This design was run with modified .lib files in place of the original ASAP7 PDK's. Gate delays, capacitances and power were changed (see the excerpt below), so these are not the results of the original ASAP7. The PDK's .lef, .gds and wire RC files are unchanged.

**src/rtl/p_alu.sv**
```systemverilog
// Shared ALU definitions: datapath width and unary operation encodings.
package p_alu;

    localparam int unsigned ALU_DATA_W = 32;
    localparam int unsigned UNARY_OP_W = 2;

    typedef enum logic [UNARY_OP_W-1:0] {
        OpId   = 2'd0,
        OpNot  = 2'd1,
        OpNeg  = 2'd2,
        OpZero = 2'd3
    } e_unary_op;

endpackage

```
**src/rtl/m_alu_unary.sv**
```systemverilog
// Combinational single-operand ALU: identity, bitwise NOT, two's-complement negate, zero.
module m_alu_unary
    import p_alu::*;
(
    input  logic [ALU_DATA_W-1:0] operand,
    input  e_unary_op             op,
    output logic [ALU_DATA_W-1:0] result
);

    always_comb begin
        result = '0;
        case (op)
            OpId:    result = operand;
            OpNot:   result = ~operand;
            OpNeg:   result = -operand;
            OpZero:  result = '0;
            default: result = '0;
        endcase
    end

endmodule

```
**src/rtl/m_rr_arbiter.sv**
```systemverilog
// Combinational round-robin picker: first asserted request at or after ptr, wrapping mod N.
module m_rr_arbiter #(
    parameter int unsigned N = 4,
    localparam int unsigned ID_W = $clog2(N)
) (
    input  logic [N-1:0]    req,
    input  logic [ID_W-1:0] ptr,
    output logic            grant_valid,
    output logic [ID_W-1:0] grant_idx
);

    function automatic logic [ID_W-1:0] wrap_idx(input logic [ID_W-1:0] base, input int k);
        int s;
        s = int'(base) + k;
        if (s >= int'(N)) begin
            s = s - int'(N);
        end
        return ID_W'(s);
    endfunction

    // Walk the offsets from farthest to nearest so the nearest hit is the last write.
    always_comb begin
        grant_valid = 1'b0;
        grant_idx   = '0;
        for (int k = int'(N) - 1; k >= 0; k--) begin
            if (req[wrap_idx(ptr, k)]) begin
                grant_valid = 1'b1;
                grant_idx   = wrap_idx(ptr, k);
            end
        end
    end

endmodule

```
**src/rtl/m_alu_unary_arb.sv**
```systemverilog
// Shares one unary ALU among N_REQ requesters; round-robin grant, one-entry tagged response buffer.
module m_alu_unary_arb
    import p_alu::*;
#(
    parameter int unsigned N_REQ = 4,
    localparam int unsigned ID_W = $clog2(N_REQ)
) (
    input  logic                        clk,
    input  logic                        rst_n,
    input  logic [N_REQ-1:0]            req_valid,
    output logic [N_REQ-1:0]            req_ready,
    input  logic [N_REQ*ALU_DATA_W-1:0] req_in,
    input  logic [N_REQ*UNARY_OP_W-1:0] req_op,
    output logic                        resp_valid,
    input  logic                        resp_ready,
    output logic [ALU_DATA_W-1:0]       resp_out,
    output logic [ID_W-1:0]             resp_id
);

    logic                  resp_valid_q, resp_valid_d;
    logic [ALU_DATA_W-1:0] resp_out_q, resp_out_d;
    logic [ID_W-1:0]       resp_id_q, resp_id_d;
    logic [ID_W-1:0]       rr_ptr_q, rr_ptr_d;

    logic                  grant_valid;
    logic [ID_W-1:0]       grant_idx;
    logic                  can_accept;
    logic                  transfer;
    logic [ALU_DATA_W-1:0] sel_in;
    logic [UNARY_OP_W-1:0] sel_op;
    logic [ALU_DATA_W-1:0] alu_result;
    logic [ID_W-1:0]       next_ptr;

    m_rr_arbiter #(
        .N (N_REQ)
    ) u_arb (
        .req         (req_valid),
        .ptr         (rr_ptr_q),
        .grant_valid (grant_valid),
        .grant_idx   (grant_idx)
    );

    always_comb begin
        sel_in = '0;
        sel_op = '0;
        for (int i = 0; i < int'(N_REQ); i++) begin
            if (grant_idx == ID_W'(i)) begin
                sel_in = req_in[i*ALU_DATA_W +: ALU_DATA_W];
                sel_op = req_op[i*UNARY_OP_W +: UNARY_OP_W];
            end
        end
    end

    m_alu_unary u_alu (
        .operand (sel_in),
        .op      (e_unary_op'(sel_op)),
        .result  (alu_result)
    );

    // rst_n gates the handshake so no requester sees ready while the buffer is held in reset.
    assign can_accept = !resp_valid_q || resp_ready;
    assign transfer   = rst_n && can_accept && grant_valid;
    assign next_ptr   = (grant_idx == ID_W'(N_REQ - 1)) ? '0 : grant_idx + 1'b1;

    always_comb begin
        req_ready = '0;
        if (transfer) begin
            req_ready[grant_idx] = 1'b1;
        end
    end

    always_comb begin
        resp_valid_d = resp_valid_q;
        resp_out_d   = resp_out_q;
        resp_id_d    = resp_id_q;
        rr_ptr_d     = rr_ptr_q;
        if (transfer) begin
            resp_valid_d = 1'b1;
            resp_out_d   = alu_result;
            resp_id_d    = grant_idx;
            rr_ptr_d     = next_ptr;
        end else if (resp_ready) begin
            resp_valid_d = 1'b0;
        end
    end

    always_ff @(posedge clk or negedge rst_n) begin
        if (!rst_n) begin
            resp_valid_q <= 1'b0;
            resp_out_q   <= '0;
            resp_id_q    <= '0;
            rr_ptr_q     <= '0;
        end else begin
            resp_valid_q <= resp_valid_d;
            resp_out_q   <= resp_out_d;
            resp_id_q    <= resp_id_d;
            rr_ptr_q     <= rr_ptr_d;
        end
    end

    assign resp_valid = resp_valid_q;
    assign resp_out   = resp_out_q;
    assign resp_id    = resp_id_q;

endmodule

```
**config.mk**
```make
export PLATFORM = asap7
export DESIGN_NAME = m_alu_unary_arb
export DESIGN_NICKNAME = d
export VERILOG_FILES = /design/src/rtl/p_alu.sv /design/src/rtl/m_alu_unary.sv /design/src/rtl/m_rr_arbiter.sv /design/src/rtl/m_alu_unary_arb.sv
export SDC_FILE = /design/constraint.sdc
export NUM_CORES = 1
export LEC_CHECK = 0
export BC_NLDM_LIB_FILES = /design/modified/asap7sc7p5t_AO_RVT_FF_nldm_211120.lib /design/modified/asap7sc7p5t_INVBUF_RVT_FF_nldm_220122.lib /design/modified/asap7sc7p5t_OA_RVT_FF_nldm_211120.lib /design/modified/asap7sc7p5t_SIMPLE_RVT_FF_nldm_211120.lib /design/modified/asap7sc7p5t_SEQ_RVT_FF_nldm_220123.lib
export BUFFER_PORTS_ARGS = -buffer_cell BUFx2_ASAP7_75t_R
export CELL_PAD_IN_SITES_DETAIL_PLACEMENT = 0
export CELL_PAD_IN_SITES_GLOBAL_PLACEMENT = 2
export CORE_MARGIN = 0.5
export CORE_UTILIZATION = 27
export CORNER = BC
export CTS_BUF_LIST = BUFx8_ASAP7_75t_R
export CTS_CLUSTER_DIAMETER = 8
export DETAILED_ROUTE_END_ITERATION = 6
export PLACE_DENSITY_LB_ADDON = 0.1
export SLEW_MARGIN = 20
export SYNTH_ARGS = -nofsm -noshare
export SYNTH_HDL_FRONTEND = slang
export SYNTH_HIERARCHICAL = 1
export SYNTH_MINIMUM_KEEP_SIZE = 0
export SYNTH_SLANG_ARGS = --single-unit
```
**constraint.sdc**
```tcl
# times in ps, capacitances in fF
create_clock -name clk -period 545 [get_ports clk]
set_input_delay 109 -clock clk [delete_from_list [all_inputs] [get_ports clk]]
set_output_delay 109 -clock clk [all_outputs]
set_load 2 [all_outputs]
```
**asap7_excerpts/config.mk**
```make
# Some lines of asap7/config.mk
# The design's config.mk overrides what is set with ?=.
export DONT_USE_CELLS          = *x1p*_ASAP7* *xp*_ASAP7*
export DONT_USE_CELLS          += SDF* ICG*
export MIN_ROUTING_LAYER       ?= M2
export MIN_CLK_ROUTING_LAYER   ?= M4
export MAX_ROUTING_LAYER       ?= M7
```
**asap7_excerpts/tech.lef**
```lef
# Some lines of asap7/lef/asap7_tech_1x_201209.lef
LAYER M1
  TYPE ROUTING ;
  DIRECTION VERTICAL ;
  PITCH 0.036 ;
  WIDTH 0.018 ;
END M1
LAYER M2
  TYPE ROUTING ;
  DIRECTION HORIZONTAL ;
  WIDTH 0.018 ;
  PITCH 0.045 0.036 ;
END M2
LAYER M3
  TYPE ROUTING ;
  DIRECTION VERTICAL ;
  PITCH 0.036 ;
  WIDTH 0.018 ;
END M3
LAYER M4
  TYPE ROUTING ;
  DIRECTION HORIZONTAL ;
  PITCH 0.048 ;
  WIDTH 0.024 ;
END M4
LAYER M5
  TYPE ROUTING ;
  DIRECTION VERTICAL ;
  PITCH 0.048 ;
  WIDTH 0.024 ;
END M5
LAYER M6
  TYPE ROUTING ;
  DIRECTION HORIZONTAL ;
  PITCH 0.064 ;
  WIDTH 0.032 ;
END M6
LAYER M7
  TYPE ROUTING ;
  DIRECTION VERTICAL ;
  PITCH 0.064 ;
  WIDTH 0.032 ;
  TYPE ROUTING ;
  DIRECTION VERTICAL ;
END M7
# Some lines of asap7/lef/asap7sc7p5t_28_R_1x_220121a.lef
SITE asap7sc7p5t
  CLASS CORE ;
  SIZE 0.054 BY 0.270 ;
END asap7sc7p5t
```
**asap7_excerpts/setRC.tcl**
```tcl
# Some lines of asap7/setRC.tcl
# kohm/um and fF/um, for estimates until the routed wires are extracted.
set_layer_rc -layer M2 -resistance 4.62311E-02 -capacitance 1.84542E-01
set_layer_rc -layer M3 -resistance 3.63251E-02 -capacitance 1.53955E-01
set_layer_rc -layer M4 -resistance 2.03083E-02 -capacitance 1.89434E-01
set_layer_rc -layer M5 -resistance 1.93005E-02 -capacitance 1.71593E-01
set_layer_rc -layer M6 -resistance 1.18619E-02 -capacitance 1.76146E-01
set_layer_rc -layer M7 -resistance 1.25311E-02 -capacitance 1.47030E-01
set_wire_rc -signal -resistance 3.23151E-02 -capacitance 1.73323E-01
set_wire_rc -clock -resistance 5.13971E-02 -capacitance 1.44549E-01
```
**asap7_excerpts/modified/cells.lib**
```liberty
/* modified .lib: these are not the original PDK's values */
/* An excerpt, not the whole library; the values are the modified ones that the flow read. Cells:
   for some kinds of gate, the type with the most instances after synthesis of run 1. Some cells of
   the worst setup path after synthesis of run 1 are included. Some of that path's arcs have their
   delay table, with only the index points near the path's slews and loads. Of an arc's conditions,
   only those that set its delay on the path are kept. Further tables are examples, with their first
   few index points only. All files have the units and conditions of the first. Other cells,
   attributes and tables are omitted. */
/* /design/modified/asap7sc7p5t_AO_RVT_FF_nldm_211120.lib (modified) */
library (asap7sc7p5t_AO_RVT_FF_nldm_211120) {
  delay_model : table_lookup;
  capacitive_load_unit (1,ff);
  leakage_power_unit : "1pW";
  time_unit : "1ps";
  voltage_unit : "1V";
  nom_voltage : 0.77;
  lu_table_template (delay_template_7x7_x1) {
    variable_1 : input_net_transition;
    variable_2 : total_output_net_capacitance;
  }
  cell (AO21x1_ASAP7_75t_R) {
    area : 0.08748;
    leakage_power () {
      value : 63.1516;
    }
    pin (Y) {
      direction : output;
      function : "(A1 * A2) + (B)";
      max_capacitance : 46.08;
      timing () {
        related_pin : "A1";
        timing_sense : positive_unate;
        timing_type : combinational;
        cell_fall (delay_template_7x7_x1) {
          index_1 ("5, 10, 20");
          index_2 ("0.72, 1.44");
          values ( \
            "15.8254, 18.2496", \
            "17.4821, 19.9049", \
            "20.6747, 23.1174" \
          );
        }
      }
      timing () {
        related_pin : "B";
        timing_sense : positive_unate;
        timing_type : combinational;
        when : "(!A1 * A2)";
        cell_fall (delay_template_7x7_x1) {
          index_1 ("5, 10");
          index_2 ("0.72, 1.44");
          values ( \
            "16.6343, 19.0575", \
            "17.8718, 20.2968" \
          );
        }
      }
    }
    pin (A1) {
      direction : input;
      capacitance : 0.688209;
    }
    pin (A2) {
      direction : input;
      capacitance : 0.703932;
    }
    pin (B) {
      direction : input;
      capacitance : 0.704254;
    }
  }
}
/* /design/modified/asap7sc7p5t_INVBUF_RVT_FF_nldm_220122.lib (modified) */
library (asap7sc7p5t_INVBUF_RVT_FF_nldm_211120) {
  lu_table_template (delay_template_7x7_x1) {
    variable_1 : input_net_transition;
    variable_2 : total_output_net_capacitance;
  }
  cell (BUFx2_ASAP7_75t_R) {
    area : 0.0729;
    leakage_power () {
      value : 76.5412;
    }
    pin (Y) {
      direction : output;
      function : "A";
      max_capacitance : 92.16;
      timing () {
        related_pin : "A";
        timing_sense : positive_unate;
        timing_type : combinational;
        cell_rise (delay_template_7x7_x1) {
          index_1 ("5, 10, 20, 40");
          index_2 ("2.88, 5.76, 11.52, 23.04");
          values ( \
            "16.0545, 20.4017, 28.6273, 44.7975", \
            "17.6828, 22.0326, 30.2567, 46.4225", \
            "20.5642, 24.903, 33.126, 49.3031", \
            "24.575, 28.9281, 37.2295, 53.4138" \
          );
        }
      }
    }
    pin (A) {
      direction : input;
      capacitance : 0.467404;
    }
  }
  cell (INVx1_ASAP7_75t_R) {
    area : 0.04374;
    leakage_power () {
      value : 22.179;
    }
    pin (Y) {
      direction : output;
      function : "!A";
      max_capacitance : 46.08;
      timing () {
        related_pin : "A";
        timing_sense : negative_unate;
        timing_type : combinational;
        cell_rise (delay_template_7x7_x1) {
          index_1 ("5, 10, 20");
          index_2 ("0.72, 1.44");
          values ( \
            "5.09658, 7.03448", \
            "6.54694, 8.68469", \
            "8.59948, 11.4391" \
          );
        }
      }
    }
    pin (A) {
      direction : input;
      capacitance : 0.629019;
    }
  }
}
/* /design/modified/asap7sc7p5t_OA_RVT_FF_nldm_211120.lib (modified) */
library (asap7sc7p5t_OA_RVT_FF_nldm_211120) {
  lu_table_template (delay_template_7x7_x1) {
    variable_1 : input_net_transition;
    variable_2 : total_output_net_capacitance;
  }
  power_lut_template (power_template_7x7_x1) {
    variable_1 : input_transition_time;
    variable_2 : total_output_net_capacitance;
  }
  cell (OA211x2_ASAP7_75t_R) {
    area : 0.11664;
    leakage_power () {
      value : 80.2051;
    }
    pin (Y) {
      direction : output;
      function : "(A1 * B * C) + (A2 * B * C)";
      max_capacitance : 92.16;
      timing () {
        related_pin : "A1";
        timing_sense : positive_unate;
        timing_type : combinational;
        cell_rise (delay_template_7x7_x1) {
          index_1 ("20, 40");
          index_2 ("1.44, 2.88");
          values ( \
            "23.9823, 26.896", \
            "28.5614, 31.5156" \
          );
        }
      }
      internal_power () {
        related_pin : "C";
        when : "(!A1 * A2 * B)";
        rise_power (power_template_7x7_x1) {
          index_1 ("5, 10");
          index_2 ("1.44, 2.88, 5.76");
          values ( \
            "0.137866, 0.141471, 0.147018", \
            "0.136588, 0.14007, 0.145665" \
          );
        }
      }
    }
    pin (A1) {
      direction : input;
      capacitance : 0.611518;
    }
    pin (A2) {
      direction : input;
      capacitance : 0.644573;
    }
    pin (B) {
      direction : input;
      capacitance : 0.493829;
    }
    pin (C) {
      direction : input;
      capacitance : 0.505405;
    }
  }
}
/* /design/modified/asap7sc7p5t_SIMPLE_RVT_FF_nldm_211120.lib (modified) */
library (asap7sc7p5t_SIMPLE_RVT_FF_nldm_250407) {
  lu_table_template (delay_template_7x7) {
    variable_1 : input_net_transition;
    variable_2 : total_output_net_capacitance;
  }
  power_lut_template (power_template_7x7) {
    variable_1 : input_transition_time;
    variable_2 : total_output_net_capacitance;
  }
  cell (AND3x1_ASAP7_75t_R) {
    area : 0.08748;
    cell_leakage_power : 41.2687;
    leakage_power () {
      value : 41.2687;
    }
    pin (Y) {
      direction : output;
      function : "(A * B * C)";
      max_capacitance : 46.08;
      timing () {
        related_pin : "A";
        timing_sense : positive_unate;
        timing_type : combinational;
        cell_rise (delay_template_7x7) {
          index_1 ("5, 10");
          index_2 ("0.72, 1.44");
          values ( \
            "14.2706, 16.59", \
            "15.4083, 17.7147" \
          );
        }
      }
    }
    pin (A) {
      direction : input;
      capacitance : 0.633722;
    }
    pin (B) {
      direction : input;
      capacitance : 0.594074;
    }
    pin (C) {
      direction : input;
      capacitance : 0.626054;
    }
  }
  cell (NAND2x1_ASAP7_75t_R) {
    area : 0.08748;
    cell_leakage_power : 46.7346;
    leakage_power () {
      value : 46.7346;
    }
    pin (Y) {
      direction : output;
      function : "(!A) + (!B)";
      max_capacitance : 46.08;
      timing () {
        related_pin : "A";
        timing_sense : negative_unate;
        timing_type : combinational;
        cell_rise (delay_template_7x7) {
          index_1 ("5, 10");
          index_2 ("0.72, 1.44, 2.88");
          values ( \
            "6.04885, 7.61062, 10.6465", \
            "7.3273, 8.8984, 11.9549" \
          );
        }
      }
      internal_power () {
        related_pin : "B";
        rise_power (power_template_7x7) {
          index_1 ("5, 10");
          index_2 ("0.72, 1.44, 2.88");
          values ( \
            "0.163165, 0.178392, 0.192325", \
            "0.148816, 0.162027, 0.177394" \
          );
        }
      }
    }
    pin (A) {
      direction : input;
      capacitance : 1.01424;
    }
    pin (B) {
      direction : input;
      capacitance : 1.01572;
    }
  }
  cell (NOR2x1_ASAP7_75t_R) {
    area : 0.08748;
    cell_leakage_power : 34.4047;
    leakage_power () {
      value : 34.4047;
    }
    pin (Y) {
      direction : output;
      function : "(!A * !B)";
      max_capacitance : 46.08;
      timing () {
        related_pin : "A";
        timing_sense : negative_unate;
        timing_type : combinational;
        cell_fall (delay_template_7x7) {
          index_1 ("5, 10");
          index_2 ("0.72, 1.44");
          values ( \
            "4.87658, 6.12564", \
            "5.93221, 7.19362" \
          );
        }
      }
    }
    pin (A) {
      direction : input;
      capacitance : 1.18749;
    }
    pin (B) {
      direction : input;
      capacitance : 1.20357;
    }
  }
  cell (OR3x1_ASAP7_75t_R) {
    area : 0.08748;
    cell_leakage_power : 63.3418;
    leakage_power () {
      value : 63.3418;
    }
    pin (Y) {
      direction : output;
      function : "(A) + (B) + (C)";
      max_capacitance : 46.08;
    }
    pin (A) {
      direction : input;
      capacitance : 0.529493;
    }
    pin (B) {
      direction : input;
      capacitance : 0.496681;
    }
    pin (C) {
      direction : input;
      capacitance : 0.523477;
    }
  }
  cell (OR4x2_ASAP7_75t_R) {
    area : 0.11664;
    pin (Y) {
      direction : output;
      function : "(A) + (B) + (C) + (D)";
      max_capacitance : 92.16;
      timing () {
        related_pin : "C";
        timing_sense : positive_unate;
        timing_type : combinational;
        cell_fall (delay_template_7x7) {
          index_1 ("5, 10, 20");
          index_2 ("1.44, 2.88, 5.76, 11.52");
          values ( \
            "29.272, 32.3546, 37.2818, 45.3559", \
            "30.12, 33.1995, 38.1298, 46.2049", \
            "31.7457, 34.8239, 39.7542, 47.8315" \
          );
        }
      }
    }
    pin (A) {
      direction : input;
      capacitance : 0.532132;
    }
    pin (B) {
      direction : input;
      capacitance : 0.497316;
    }
    pin (C) {
      direction : input;
      capacitance : 0.495463;
    }
    pin (D) {
      direction : input;
      capacitance : 0.510069;
    }
  }
  cell (TIEHIx1_ASAP7_75t_R) {
    area : 0.04374;
    cell_leakage_power : 0.467017;
    leakage_power () {
      value : 0.467017;
    }
    pin (H) {
      direction : output;
      function : "1";
    }
  }
  cell (XOR2x2_ASAP7_75t_R) {
    area : 0.16038;
    cell_leakage_power : 116.713;
    leakage_power () {
      value : 116.713;
    }
    pin (Y) {
      direction : output;
      function : "(A * !B) + (!A * B)";
      max_capacitance : 92.16;
      timing () {
        related_pin : "A";
        timing_sense : non_unate;
        timing_type : combinational;
        cell_rise (delay_template_7x7) {
          index_1 ("5, 10, 20");
          index_2 ("1.44, 2.88");
          values ( \
            "13.8478, 15.3976", \
            "14.7275, 16.2798", \
            "16.2573, 17.8109" \
          );
        }
      }
    }
    pin (A) {
      direction : input;
      capacitance : 0.816577;
    }
    pin (B) {
      direction : input;
      capacitance : 0.887027;
    }
  }
}
/* /design/modified/asap7sc7p5t_SEQ_RVT_FF_nldm_220123.lib (modified) */
library (asap7sc7p5t_SEQ_RVT_FF_nldm_220123) {
  lu_table_template (delay_template_7x7) {
    variable_1 : input_net_transition;
    variable_2 : total_output_net_capacitance;
  }
  power_lut_template (passive_power_template_7x1) {
    variable_1 : input_transition_time;
  }
  cell (DFFASRHQNx1_ASAP7_75t_R) {
    area : 0.37908;
    leakage_power () {
      value : 110.589;
    }
    pin (QN) {
      direction : output;
      function : "IQN";
      max_capacitance : 46.08;
      timing () {
        related_pin : "CLK";
        timing_sense : non_unate;
        timing_type : rising_edge;
        cell_rise (delay_template_7x7) {
          index_1 ("5, 10");
          index_2 ("0.72, 1.44");
          values ( \
            "22.5358, 24.6902", \
            "23.46, 25.6206" \
          );
        }
      }
    }
    pin (CLK) {
      direction : input;
      capacitance : 0.533341;
      internal_power () {
        when : "(!D * !RESETN * !SETN * !QN)";
        rise_power (passive_power_template_7x1) {
          index_1 ("5, 10, 20");
          values ( \
            "0.16725, 0.16483, 0.162486" \
          );
        }
      }
    }
    pin (D) {
      direction : input;
      capacitance : 0.660835;
    }
    pin (RESETN) {
      direction : input;
      capacitance : 0.851084;
    }
    pin (SETN) {
      direction : input;
      capacitance : 1.23433;
    }
    ff (IQN,IQNN) {
      clear : "!SETN";
      clocked_on : "CLK";
      next_state : "!D";
      preset : "!RESETN";
    }
  }
}
```
The following results are with the modified .lib, not the original.
# [Use of the excerpt's cells after synthesis of run 1]
[synth_cell_usage] lib_cell="INVx1" n=128 total_area_um2=5.599
[synth_cell_usage] lib_cell="OA211x2" n=89 total_area_um2=10.381
[synth_cell_usage] lib_cell="NAND2x1" n=89 total_area_um2=7.786
[synth_cell_usage] lib_cell="NOR2x1" n=72 total_area_um2=6.299
[synth_cell_usage] lib_cell="AO21x1" n=52 total_area_um2=4.549
[synth_cell_usage] lib_cell="BUFx2" n=38 total_area_um2=2.770
[synth_cell_usage] lib_cell="DFFASRHQNx1" n=37 total_area_um2=14.026
[synth_cell_usage] lib_cell="OR3x1" n=20 total_area_um2=1.750
[synth_cell_usage] lib_cell="AND3x1" n=18 total_area_um2=1.575
[synth_cell_usage] lib_cell="XOR2x2" n=5 total_area_um2=0.802
[synth_cell_usage] lib_cell="OR4x2" n=3 total_area_um2=0.350
[synth_cell_usage] lib_cell="TIEHIx1" n=1 total_area_um2=0.044
[synth_cell_usage] lib_cell="other types (22)" n=108 total_area_um2=12.437
[synth_cell_usage] lib_cell="total" n=660 total_area_um2=68.366

# [Worst setup path after synthesis of run 1, arc by arc]
# OpenSTA, ideal clock, no wires.
[synth_launch] path_type="input to register" port_arrival_ps=109.0
[synth_arcs] lib_cell="AO21x1" pins="B->Y" edge_in_out="fall->fall" in_slew_ps=0.0 fanout=1 output_load_fF=1.21 arc_delay_ps=17.0 t_out_ps=126.0
[synth_arcs] lib_cell="AOI21x1" pins="A2->Y" edge_in_out="fall->rise" in_slew_ps=10.5 fanout=1 output_load_fF=0.73 arc_delay_ps=9.9 t_out_ps=135.9
[synth_arcs] lib_cell="OA22x2" pins="A2->Y" edge_in_out="rise->rise" in_slew_ps=12.0 fanout=1 output_load_fF=0.47 arc_delay_ps=16.8 t_out_ps=152.7
[synth_arcs] lib_cell="BUFx2" pins="A->Y" edge_in_out="rise->rise" in_slew_ps=6.0 fanout=6 output_load_fF=2.90 arc_delay_ps=16.4 t_out_ps=169.2
[synth_arcs] lib_cell="BUFx3" pins="A->Y" edge_in_out="rise->rise" in_slew_ps=12.4 fanout=10 output_load_fF=5.41 arc_delay_ps=19.1 t_out_ps=188.2
[synth_arcs] lib_cell="BUFx2" pins="A->Y" edge_in_out="rise->rise" in_slew_ps=14.9 fanout=10 output_load_fF=6.06 arc_delay_ps=23.9 t_out_ps=212.1
[synth_arcs] lib_cell="OA211x2" pins="A1->Y" edge_in_out="rise->rise" in_slew_ps=22.2 fanout=1 output_load_fF=1.15 arc_delay_ps=23.9 t_out_ps=236.0
[synth_arcs] lib_cell="NOR2x1" pins="A->Y" edge_in_out="rise->fall" in_slew_ps=9.7 fanout=1 output_load_fF=1.08 arc_delay_ps=6.5 t_out_ps=242.5
[synth_arcs] lib_cell="BUFx6f" pins="A->Y" edge_in_out="fall->fall" in_slew_ps=7.3 fanout=7 output_load_fF=5.94 arc_delay_ps=15.0 t_out_ps=257.5
[synth_arcs] lib_cell="OR4x2" pins="C->Y" edge_in_out="fall->fall" in_slew_ps=9.0 fanout=6 output_load_fF=4.48 arc_delay_ps=35.8 t_out_ps=293.2
[synth_arcs] lib_cell="OR4x2" pins="C->Y" edge_in_out="fall->fall" in_slew_ps=18.9 fanout=6 output_load_fF=3.85 arc_delay_ps=36.3 t_out_ps=329.5
[synth_arcs] lib_cell="OR4x1" pins="D->Y" edge_in_out="fall->fall" in_slew_ps=17.3 fanout=2 output_load_fF=1.72 arc_delay_ps=29.3 t_out_ps=358.8
[synth_arcs] lib_cell="OA211x2" pins="C->Y" edge_in_out="fall->fall" in_slew_ps=14.2 fanout=1 output_load_fF=0.50 arc_delay_ps=28.7 t_out_ps=387.5
[synth_arcs] lib_cell="OA211x2" pins="C->Y" edge_in_out="fall->fall" in_slew_ps=9.0 fanout=1 output_load_fF=0.68 arc_delay_ps=27.4 t_out_ps=414.9
[synth_arcs] lib_cell="AO21x1" pins="A1->Y" edge_in_out="fall->fall" in_slew_ps=9.5 fanout=1 output_load_fF=0.66 arc_delay_ps=17.1 t_out_ps=432.0
[synth_capture] arrival_ps=432.0 required_time_ps=541.6 setup_slack_ps=109.6

The following results are with the modified .lib, not the original.
==> results of run 1 <==
-- power groups by stage --
stage | registers (mW) | logic [mW] | clock network, mW
3_3_place_gp | 0.114 | 0.709 | 0
6_report | 0.113 | 0.709 | 0.0642
5_1_grt | 0.116 | 0.752 | 0.0691
3_5_place_dp | 0.115 | 0.713 | 0
2_1_floorplan | 0.110 | 0.609 | 0
4_1_cts | 0.114 | 0.714 | 0.0662
-- registers in the layout (all words and copies together), names as in the netlist --
signal and flops:
resp_id 2, resp_out 32, resp_valid 1, rr_ptr_q 2
-- stage by stage --
step,cell area (um2),util (%)
3_3_place_gp,82.5,33.3
4_1_cts,83.6,33.7
2_1_floorplan,69.9,-
6_report,83.6,33.7
5_1_grt,83.6,33.7
3_5_place_dp,82.5,33.3
-- metal layers --
metal | up-vias | share of wire [%] | routed length [um]
M5 | 0 | 3.4 | 67
M6 | 0 | 0 | 0
M7 | - | 0 | 0
M3 | 373 | 39 | 758
M4 | 82 | 10 | 203
M2 | 3192 | 47 | 914
M1 | 2501 | - | -
-- layout by cell type, fill, tap and decap left out, drive strengths merged, types with 4 or more instances in the layout --
master	count
NAND2	90
AND3	18
AO21	52
OR5	5
OR3	21
BUF	197
OAI21	12
AOI21	8
OR4	16
OA211	89
AND4	4
OA21	16
AND2	7
NOR2	72
OR2	9
DFFASRHQN	37
INV	131
XOR2	5
TIEHI	37
-- final timing paths --
check / startpoint / endpoint / slack [ps]
setup / recovery: req_valid[0] / resp_out[31] / 108
hold / removal: resp_id[0] / resp_id[0] / 26
setup reg to reg: rr_ptr_q[1] / resp_out[31] / 144
hold reg to reg: resp_id[0] / resp_id[0] / 26
max in group asynchronous: rst_n / resp_out[2] / 408
min in group asynchronous: rst_n / resp_out[15] / 104
-- cell type report --
cell class / count / area (um2)
Tap cell: 116 / 3.38
Fill cell: 1385 / 164
Timing Repair Buffer: 192 / 14.3
Clock inverter: 3 / 0.190
Multi-Input combinational cell: 438 / 43.5
Clock buffer: 5 / 0.875
Tie cell: 37 / 1.62
Inverter: 128 / 5.60
Sequential cell: 37 / 14.0
-- worst max-delay path: stages --
cell                  delay, ps
BUFx2_ASAP7_75t_R            15
AO21x1_ASAP7_75t_R           18
AOI21x1_ASAP7_75t_R           8
OA22x2_ASAP7_75t_R           39
BUFx6f_ASAP7_75t_R           35
NAND2x1_ASAP7_75t_R          11
OA211x2_ASAP7_75t_R          21
NOR2x1_ASAP7_75t_R           16
BUFx3_ASAP7_75t_R            38
INVx1_ASAP7_75t_R            53
AND3x1_ASAP7_75t_R           25
OA21x2_ASAP7_75t_R           17
AOI211x1_ASAP7_75t_R          9
NAND2x1_ASAP7_75t_R           9
AO21x1_ASAP7_75t_R           15
-- cells by family after synthesis --
family	Yosys count	synth area share [%]
AOI/OAI and AO/OA	188	29.9
xor gates and xnor gates	6	1.41
buffers and inverters	184	15.7
DFF	37	20.5
other	1	0.0640
and+or+nand+nor	244	32.4
==> impl_summary.log, run 1 <==
INFO  metric run_status = finished, final reports clean
INFO  metric synth_common_cells = 128 x INVx1_ASAP7_75t_R, 89 x NAND2x1_ASAP7_75t_R, 89 x OA211x2_ASAP7_75t_R
INFO  metric number_of_gates_given_a_new_drive_strength_after_cts = 0
INFO  metric routed-via-count = 6148
INFO  metric placement.io_buffers = 181
INFO  metric power_switching_share = 57.9%
INFO  metric timing.clock.skew = 2.99 ps
INFO  metric yosysWarnings = 34
INFO  metric io-pin-count = 182
INFO  metric period_minus_slack = 437 ps
INFO  metric layout_setup_ws = 108 ps
INFO  metric detailedPlacementHpwl = 1.57 mm
INFO  metric r2r.worst_path.cells = 15
INFO  metric drt_first_pass_iters = 3
INFO  metric yosys_most_used_dff = DFFASRHQNx1_ASAP7_75t_R
INFO  metric ys_async_sr_fraction = 100%
INFO  metric number_of_nets_in_the_finished_design = 982
INFO  metric global_route.usage.m2 = 21.5%
INFO  metric pin_count_of_the_biggest_net_entering_global_routing = 53
INFO  metric finalSetupViolations = 0
INFO  metric globalRoute.busiestLayer = M2
INFO  metric criticalPathCategory = in -> reg
INFO  metric rows = 58
INFO  metric worstHoldPathType = reg -> reg
INFO  metric detailed_route_wl = 1.94 mm
INFO  metric cts-buffers-inserted = 5
INFO  metric layout_worst_path_cycle_share = 80.1%
INFO  metric hold_violations = 0
INFO  metric hold_ws = 25.9 ps
INFO  metric finalNonFillerCells = 956
INFO  metric drive_above_1_share = 39.8%
INFO  metric synth_area_per_cell = 0.104 um2
INFO  metric ys_seq_area_share = 20.5%
INFO  metric netlist_area = 68.4 um2
INFO  metric synth_top_cell_by_area = DFFASRHQNx1_ASAP7_75t_R
INFO  metric tritoncts = built
INFO  metric cts.root.buffer_cell = BUFx8_ASAP7_75t_R
INFO  metric worstSetupEndpointType = flip-flop
INFO  metric post_synth_num_cell_types = 34
INFO  metric via_count_of_the_first_global_routing_pass = 5682
INFO  metric power.static_leakage = 33.6 nW
INFO  metric power.clock.fraction = 7.2%
INFO  metric cellInternalPower = 0.373 mW
INFO  metric flow.area_growth_from_synthesis = 22.2%
INFO  metric timing_max_transition_violations_final = 0
INFO  metric detailedRoute.firstIterationViolations = 181
INFO  metric grt_pass1_wl = 2.92 mm
INFO  metric share_seq_of_total_power = 12.7%
INFO  metric yosysMostFrequentCell = INVx1_ASAP7_75t_R
INFO  metric global_placer_s_final_weighted_congestion = 0.554
INFO  metric finalPower = 0.886 mW
INFO  metric global_route.usage.m3 = 13.0%
INFO  metric synth_cells = 660
INFO  metric cts_h_tree_depth = 2
INFO  metric worst_ep_required_time = 574 ps
INFO  metric post-place-ws = 79.6 ps
INFO  metric clk_latency = 40 ps
INFO  metric tns = 0 ps
INFO  metric cts.path.max_buffers = 2
INFO  metric cts_sinks = 37
INFO  metric cts_hold_buf = 0
INFO  metric timing.max_cap.violations = 0
INFO  metric grt.total_usage = 8.09%
INFO  metric routed_via_density = 6.43
INFO  metric yosys.area.top_type_share = 20.5%
INFO  metric ys_ff_latch = 37
INFO  metric critPathArrivalTime = 466 ps
INFO  metric antenna_cells = 0
INFO  metric clk_pin_slew_worst_paths = 15 ps
INFO  metric slew-limit-headroom = 49.9%
INFO  metric placed_cells = 948
INFO  metric crit_fanout = 30
INFO  metric net-switching-power = 0.513 mW
INFO  metric initial_utilization = 27.6%
INFO  metric fmax = 2290 MHz
INFO  metric die_area = 286 um2
INFO  metric start_kind = input pin
INFO  metric power-per-cell-area = 10600 mW/mm2
INFO  metric max-vdd-ir-drop = 2.66 mV
INFO  metric grt_overflow_total = 0
INFO  metric horizontal_die_dimension = 16.9 um
INFO  metric grt.m4_usage = 3.47%
INFO  metric drcViolationCount = 0
INFO  metric netlist_top_cells_area = DFFASRHQNx1_ASAP7_75t_R 21%, OA211x2_ASAP7_75t_R 15%, NAND2x1_ASAP7_75t_R 11%
INFO  metric min_delay_path_depth = 1
INFO  metric wl_per_cell = 2.03 um
INFO  metric p_comb_share = 80.0%
INFO  metric post-cts-setup-buffers = 0
INFO  metric grt_setup_unrepaired = no
INFO  metric core_region_area = 248 um2
INFO  metric tightestPinTransition = 160 ps
INFO  metric dieHeight = 16.9 um
INFO  metric antenna_left = 0
Power figures use the tool's default switching activity.
==> run 2: changes to the inputs <==
==> constraint.sdc (replaced) <==
# times in ps, capacitances in fF
create_clock -name clk -period 440 [get_ports clk]
set_input_delay 88 -clock clk [delete_from_list [all_inputs] [get_ports clk]]
set_output_delay 88 -clock clk [all_outputs]
set_load 2 [all_outputs]
The following results are with the modified .lib, not the original.
==> run 2 against run 1 <==
Net effect:
- sequential power grew 25%
- register-to-register slack got worse by 73 ps
- sequential share of layout area fell by 0.27 points
- critical endpoint is now resp_out[27]
- final area is 1.6% higher
- largest power group unchanged
- critical path depth fell by 2
==> impl_summary.log, run 2 (synthesis results as in run 1) <==
INFO  metric crit_fanout = 38 (+27%)
INFO  metric timing.clock.skew = 2.95 ps (-0.0375 ps)
INFO  metric die_area = 286 um2 (unchanged)
INFO  metric rows = 58 (unchanged)
INFO  metric drive_above_1_share = 40.7% (+0.97 points)
INFO  metric cts.root.buffer_cell = BUFx8_ASAP7_75t_R
INFO  metric tns = 0 ps (unchanged)
INFO  metric dpl-instance-area = 83.8 um2 (+1.6%)
INFO  metric largest_register_ff_count = 32 (unchanged)
INFO  metric layout_setup_ws = 48.7 ps (-59.5 ps)
INFO  metric routed_via_density = 6.36 (-1.1%)
INFO  metric cp_slowest_cell = OA211x2_ASAP7_75t_R
INFO  metric finalSetupViolations = 0 (unchanged)
INFO  metric post-cts-setup-buffers = 0 (unchanged)
INFO  metric cts-buffers-inserted = 5 (unchanged)
INFO  metric slew-limit-headroom = 51.6% (+1.7 points)
INFO  metric power.clock.fraction = 7.6% (+0.4 points)
INFO  metric antenna_cells = 0 (unchanged)
INFO  metric routed-via-count = 6154 (+0.098%)
INFO  metric timing.max_cap.violations = 0 (unchanged)
INFO  metric cpPeakStageDelay = 45 ps (-8 ps)
INFO  metric io-pin-count = 182 (unchanged)
INFO  metric worstHoldPathType = reg -> reg
INFO  metric clk_pin_slew_worst_paths = 15 ps (about the same)
INFO  metric global_placer_s_final_weighted_congestion = 0.546 (-1.3%)
INFO  metric layout_worst_path_cycle_share = 88.9%
INFO  metric post-place-ws = 16.6 ps (-62.9 ps)
INFO  metric grt_pass1_wl = 2.99 mm (+2.7%)
INFO  metric max-vdd-ir-drop = 2.59 mV (-2.6%)
INFO  metric net-switching-power = 0.643 mW (+25%)
INFO  metric initial_utilization = 27.6% (unchanged)
INFO  metric placement.io_buffers = 181 (unchanged)
INFO  metric power.static_leakage = 34.7 nW (+3.3%)
INFO  metric criticalPathCategory = in -> reg
INFO  metric cts_sinks = 37 (unchanged)
INFO  metric flow.area_growth_from_synthesis = 24.2%
INFO  metric via_count_of_the_first_global_routing_pass = 5905 (+3.9%)
INFO  metric mostFrequentLayoutCells = 181 x BUFx2_ASAP7_75t_R, 128 x INVx1_ASAP7_75t_R, 89 x NAND2x1_ASAP7_75t_R, 89 x OA211x2_ASAP7_75t_R, 72 x NOR2x1_ASAP7_75t_R
INFO  metric power-per-cell-area = 13200 mW/mm2 (+24%)
INFO  metric tightestPinTransition = 155 ps (-5.38 ps)
INFO  metric dieHeight = 16.9 um (unchanged)
INFO  metric final_common_cell = BUFx2_ASAP7_75t_R
INFO  metric drcViolationCount = 0 (unchanged)
INFO  metric timing_max_transition_violations_final = 0 (unchanged)
INFO  metric cpMostUsedCell = OA211x2_ASAP7_75t_R
INFO  metric cts.path.max_buffers = 2 (unchanged)
INFO  metric run_status = finished, final reports clean
INFO  metric detailedRoute.firstIterationViolations = 153 (-15%)
INFO  metric antenna_left = 0 (unchanged)
INFO  metric period_minus_slack = 391 ps
INFO  metric finalPower = 1.12 mW (+26%)
INFO  metric post-route-cell-area = 84.9 um2 (+1.6%)
INFO  metric multi_input_comb_area = 43.5 um2 (unchanged)
INFO  metric p_comb_share = 79.8% (-0.2 points)
INFO  metric power_switching_share = 57.6% (-0.37 points)
INFO  metric number_of_gates_given_a_new_drive_strength_after_cts = 0 (unchanged)
INFO  metric final_util = 34.3% (+0.54 points)
INFO  metric crit_chain = BUFx2 -> INVx1 -> OR3x1 -> OA211x2 -> BUFx3 -> OA211x2 -> NOR2x1 -> BUFx6f -> OR2x2 -> BUFx3 -> OA211x2 -> OA211x2 -> AO21x1
INFO  metric core_region_area = 248 um2 (unchanged)
INFO  metric grt.total_usage = 8.19% (+0.10 points)
INFO  metric fmax = 2560 MHz
INFO  metric wl_per_cell = 2.00 um (-1.8%)
INFO  metric num-fill-cells = 1373 (-0.87%)
INFO  metric critPathArrivalTime = 421 ps (-45 ps)
INFO  metric detailed_route_wl = 1.93 mm (-0.57%)
INFO  metric grt_overflow_total = 0 (unchanged)
INFO  metric cts_hold_buf = 0 (unchanged)
INFO  metric tritoncts = built
INFO  metric worstSetupEndpointType = flip-flop
INFO  metric horizontal_die_dimension = 16.9 um (unchanged)
INFO  metric cellInternalPower = 0.474 mW (+27%)
INFO  metric cts_h_tree_depth = 2 (unchanged)
INFO  metric pin_count_of_the_biggest_net_entering_global_routing = 72 (+36%)
INFO  metric clk_latency = 40 ps (about the same)
INFO  metric number_of_nets_in_the_finished_design = 994 (+1.2%)
INFO  metric seqCellArea = 14.0 um2 (unchanged)
INFO  metric hold_violations = 0 (unchanged)
INFO  metric grt_setup_unrepaired = no
INFO  metric drt_first_pass_iters = 4 (+1)
INFO  metric worst_ep_required_time = 470 ps (-104 ps)
INFO  metric share_seq_of_total_power = 12.6% (about the same)
INFO  metric detailedPlacementHpwl = 1.58 mm (+0.63%)
INFO  metric start_kind = input pin
run 2: cell types whose count changed in the layout (fill, tap and decap cells not counted):
cell	previous run	this run
BUFx3_ASAP7_75t_R	8	16
BUFx6f_ASAP7_75t_R	3	7
INVx4_ASAP7_75t_R	0	2
INVx1_ASAP7_75t_R	129	128
INVx3_ASAP7_75t_R	2	1
run 2: per-layer routing:
layer | GRT usage [%] | vias up | routed length, um
M3 | 13.7 | 353 | 773
M2 | 21.2 | 3194 | 890
M5 | 1.96 | 0 | 61
M7 | 0 | - | 0
M1 | - | 2525 | -
M4 | 3.61 | 82 | 207
M6 | 0 | 0 | 0
run 2: power groups by stage:
| stage | combinational [mW] | sequential [mW] | clock [mW] |
|---|---|---|---|
| 3_5_place_dp | 0.897 | 0.143 | 0 |
| 3_3_place_gp | 0.892 | 0.142 | 0 |
| 4_1_cts | 0.899 | 0.142 | 0.0865 |
| 5_1_grt | 0.948 | 0.145 | 0.0903 |
| 6_report | 0.892 | 0.141 | 0.0845 |
| 2_1_floorplan | 0.754 | 0.137 | 0 |
run 2: area by class of cell:
type,count,area share (%)
Inverter,128,6.59
Clock inverter,3,0.292
Timing Repair Buffer,204,18.4
Clock buffer,5,1.03
Tie cell,37,1.91
Tap cell,116,3.98
Sequential cell,37,16.5
Multi-Input combinational cell,438,51.3
run 2: final timing paths:
| kind | start | endpoint | slack [ps] | cells after the start |
|---|---|---|---|---|
| hold / removal | resp_id[0] | resp_id[0] | 26 | 1 |
| setup reg to reg | rr_ptr_q[1] | resp_out[27] | 71 | 13 |
| hold reg to reg | resp_id[0] | resp_id[0] | 26 | 1 |
| max in group asynchronous | rst_n | resp_out[28] | 319 | 2 |
| setup / recovery | req_valid[2] | resp_out[27] | 49 | 13 |
| min in group asynchronous | rst_n | resp_out[15] | 80 | 2 |
run 2: critical path: cells and delay by family:
family	cells	cell delay, ps
buffers and inverters	5	108
AOI/OAI and AO/OA	5	130
and+or+nand+nor	3	68
run 2: through the flow:
stage,hold WS (ps),cells
2_1_floorplan,24.9,696
3_3_place_gp,25.8,960
3_5_place_dp,25.9,960
4_1_cts,26.1,968
5_1_grt,26.8,968
6_report,25.7,968
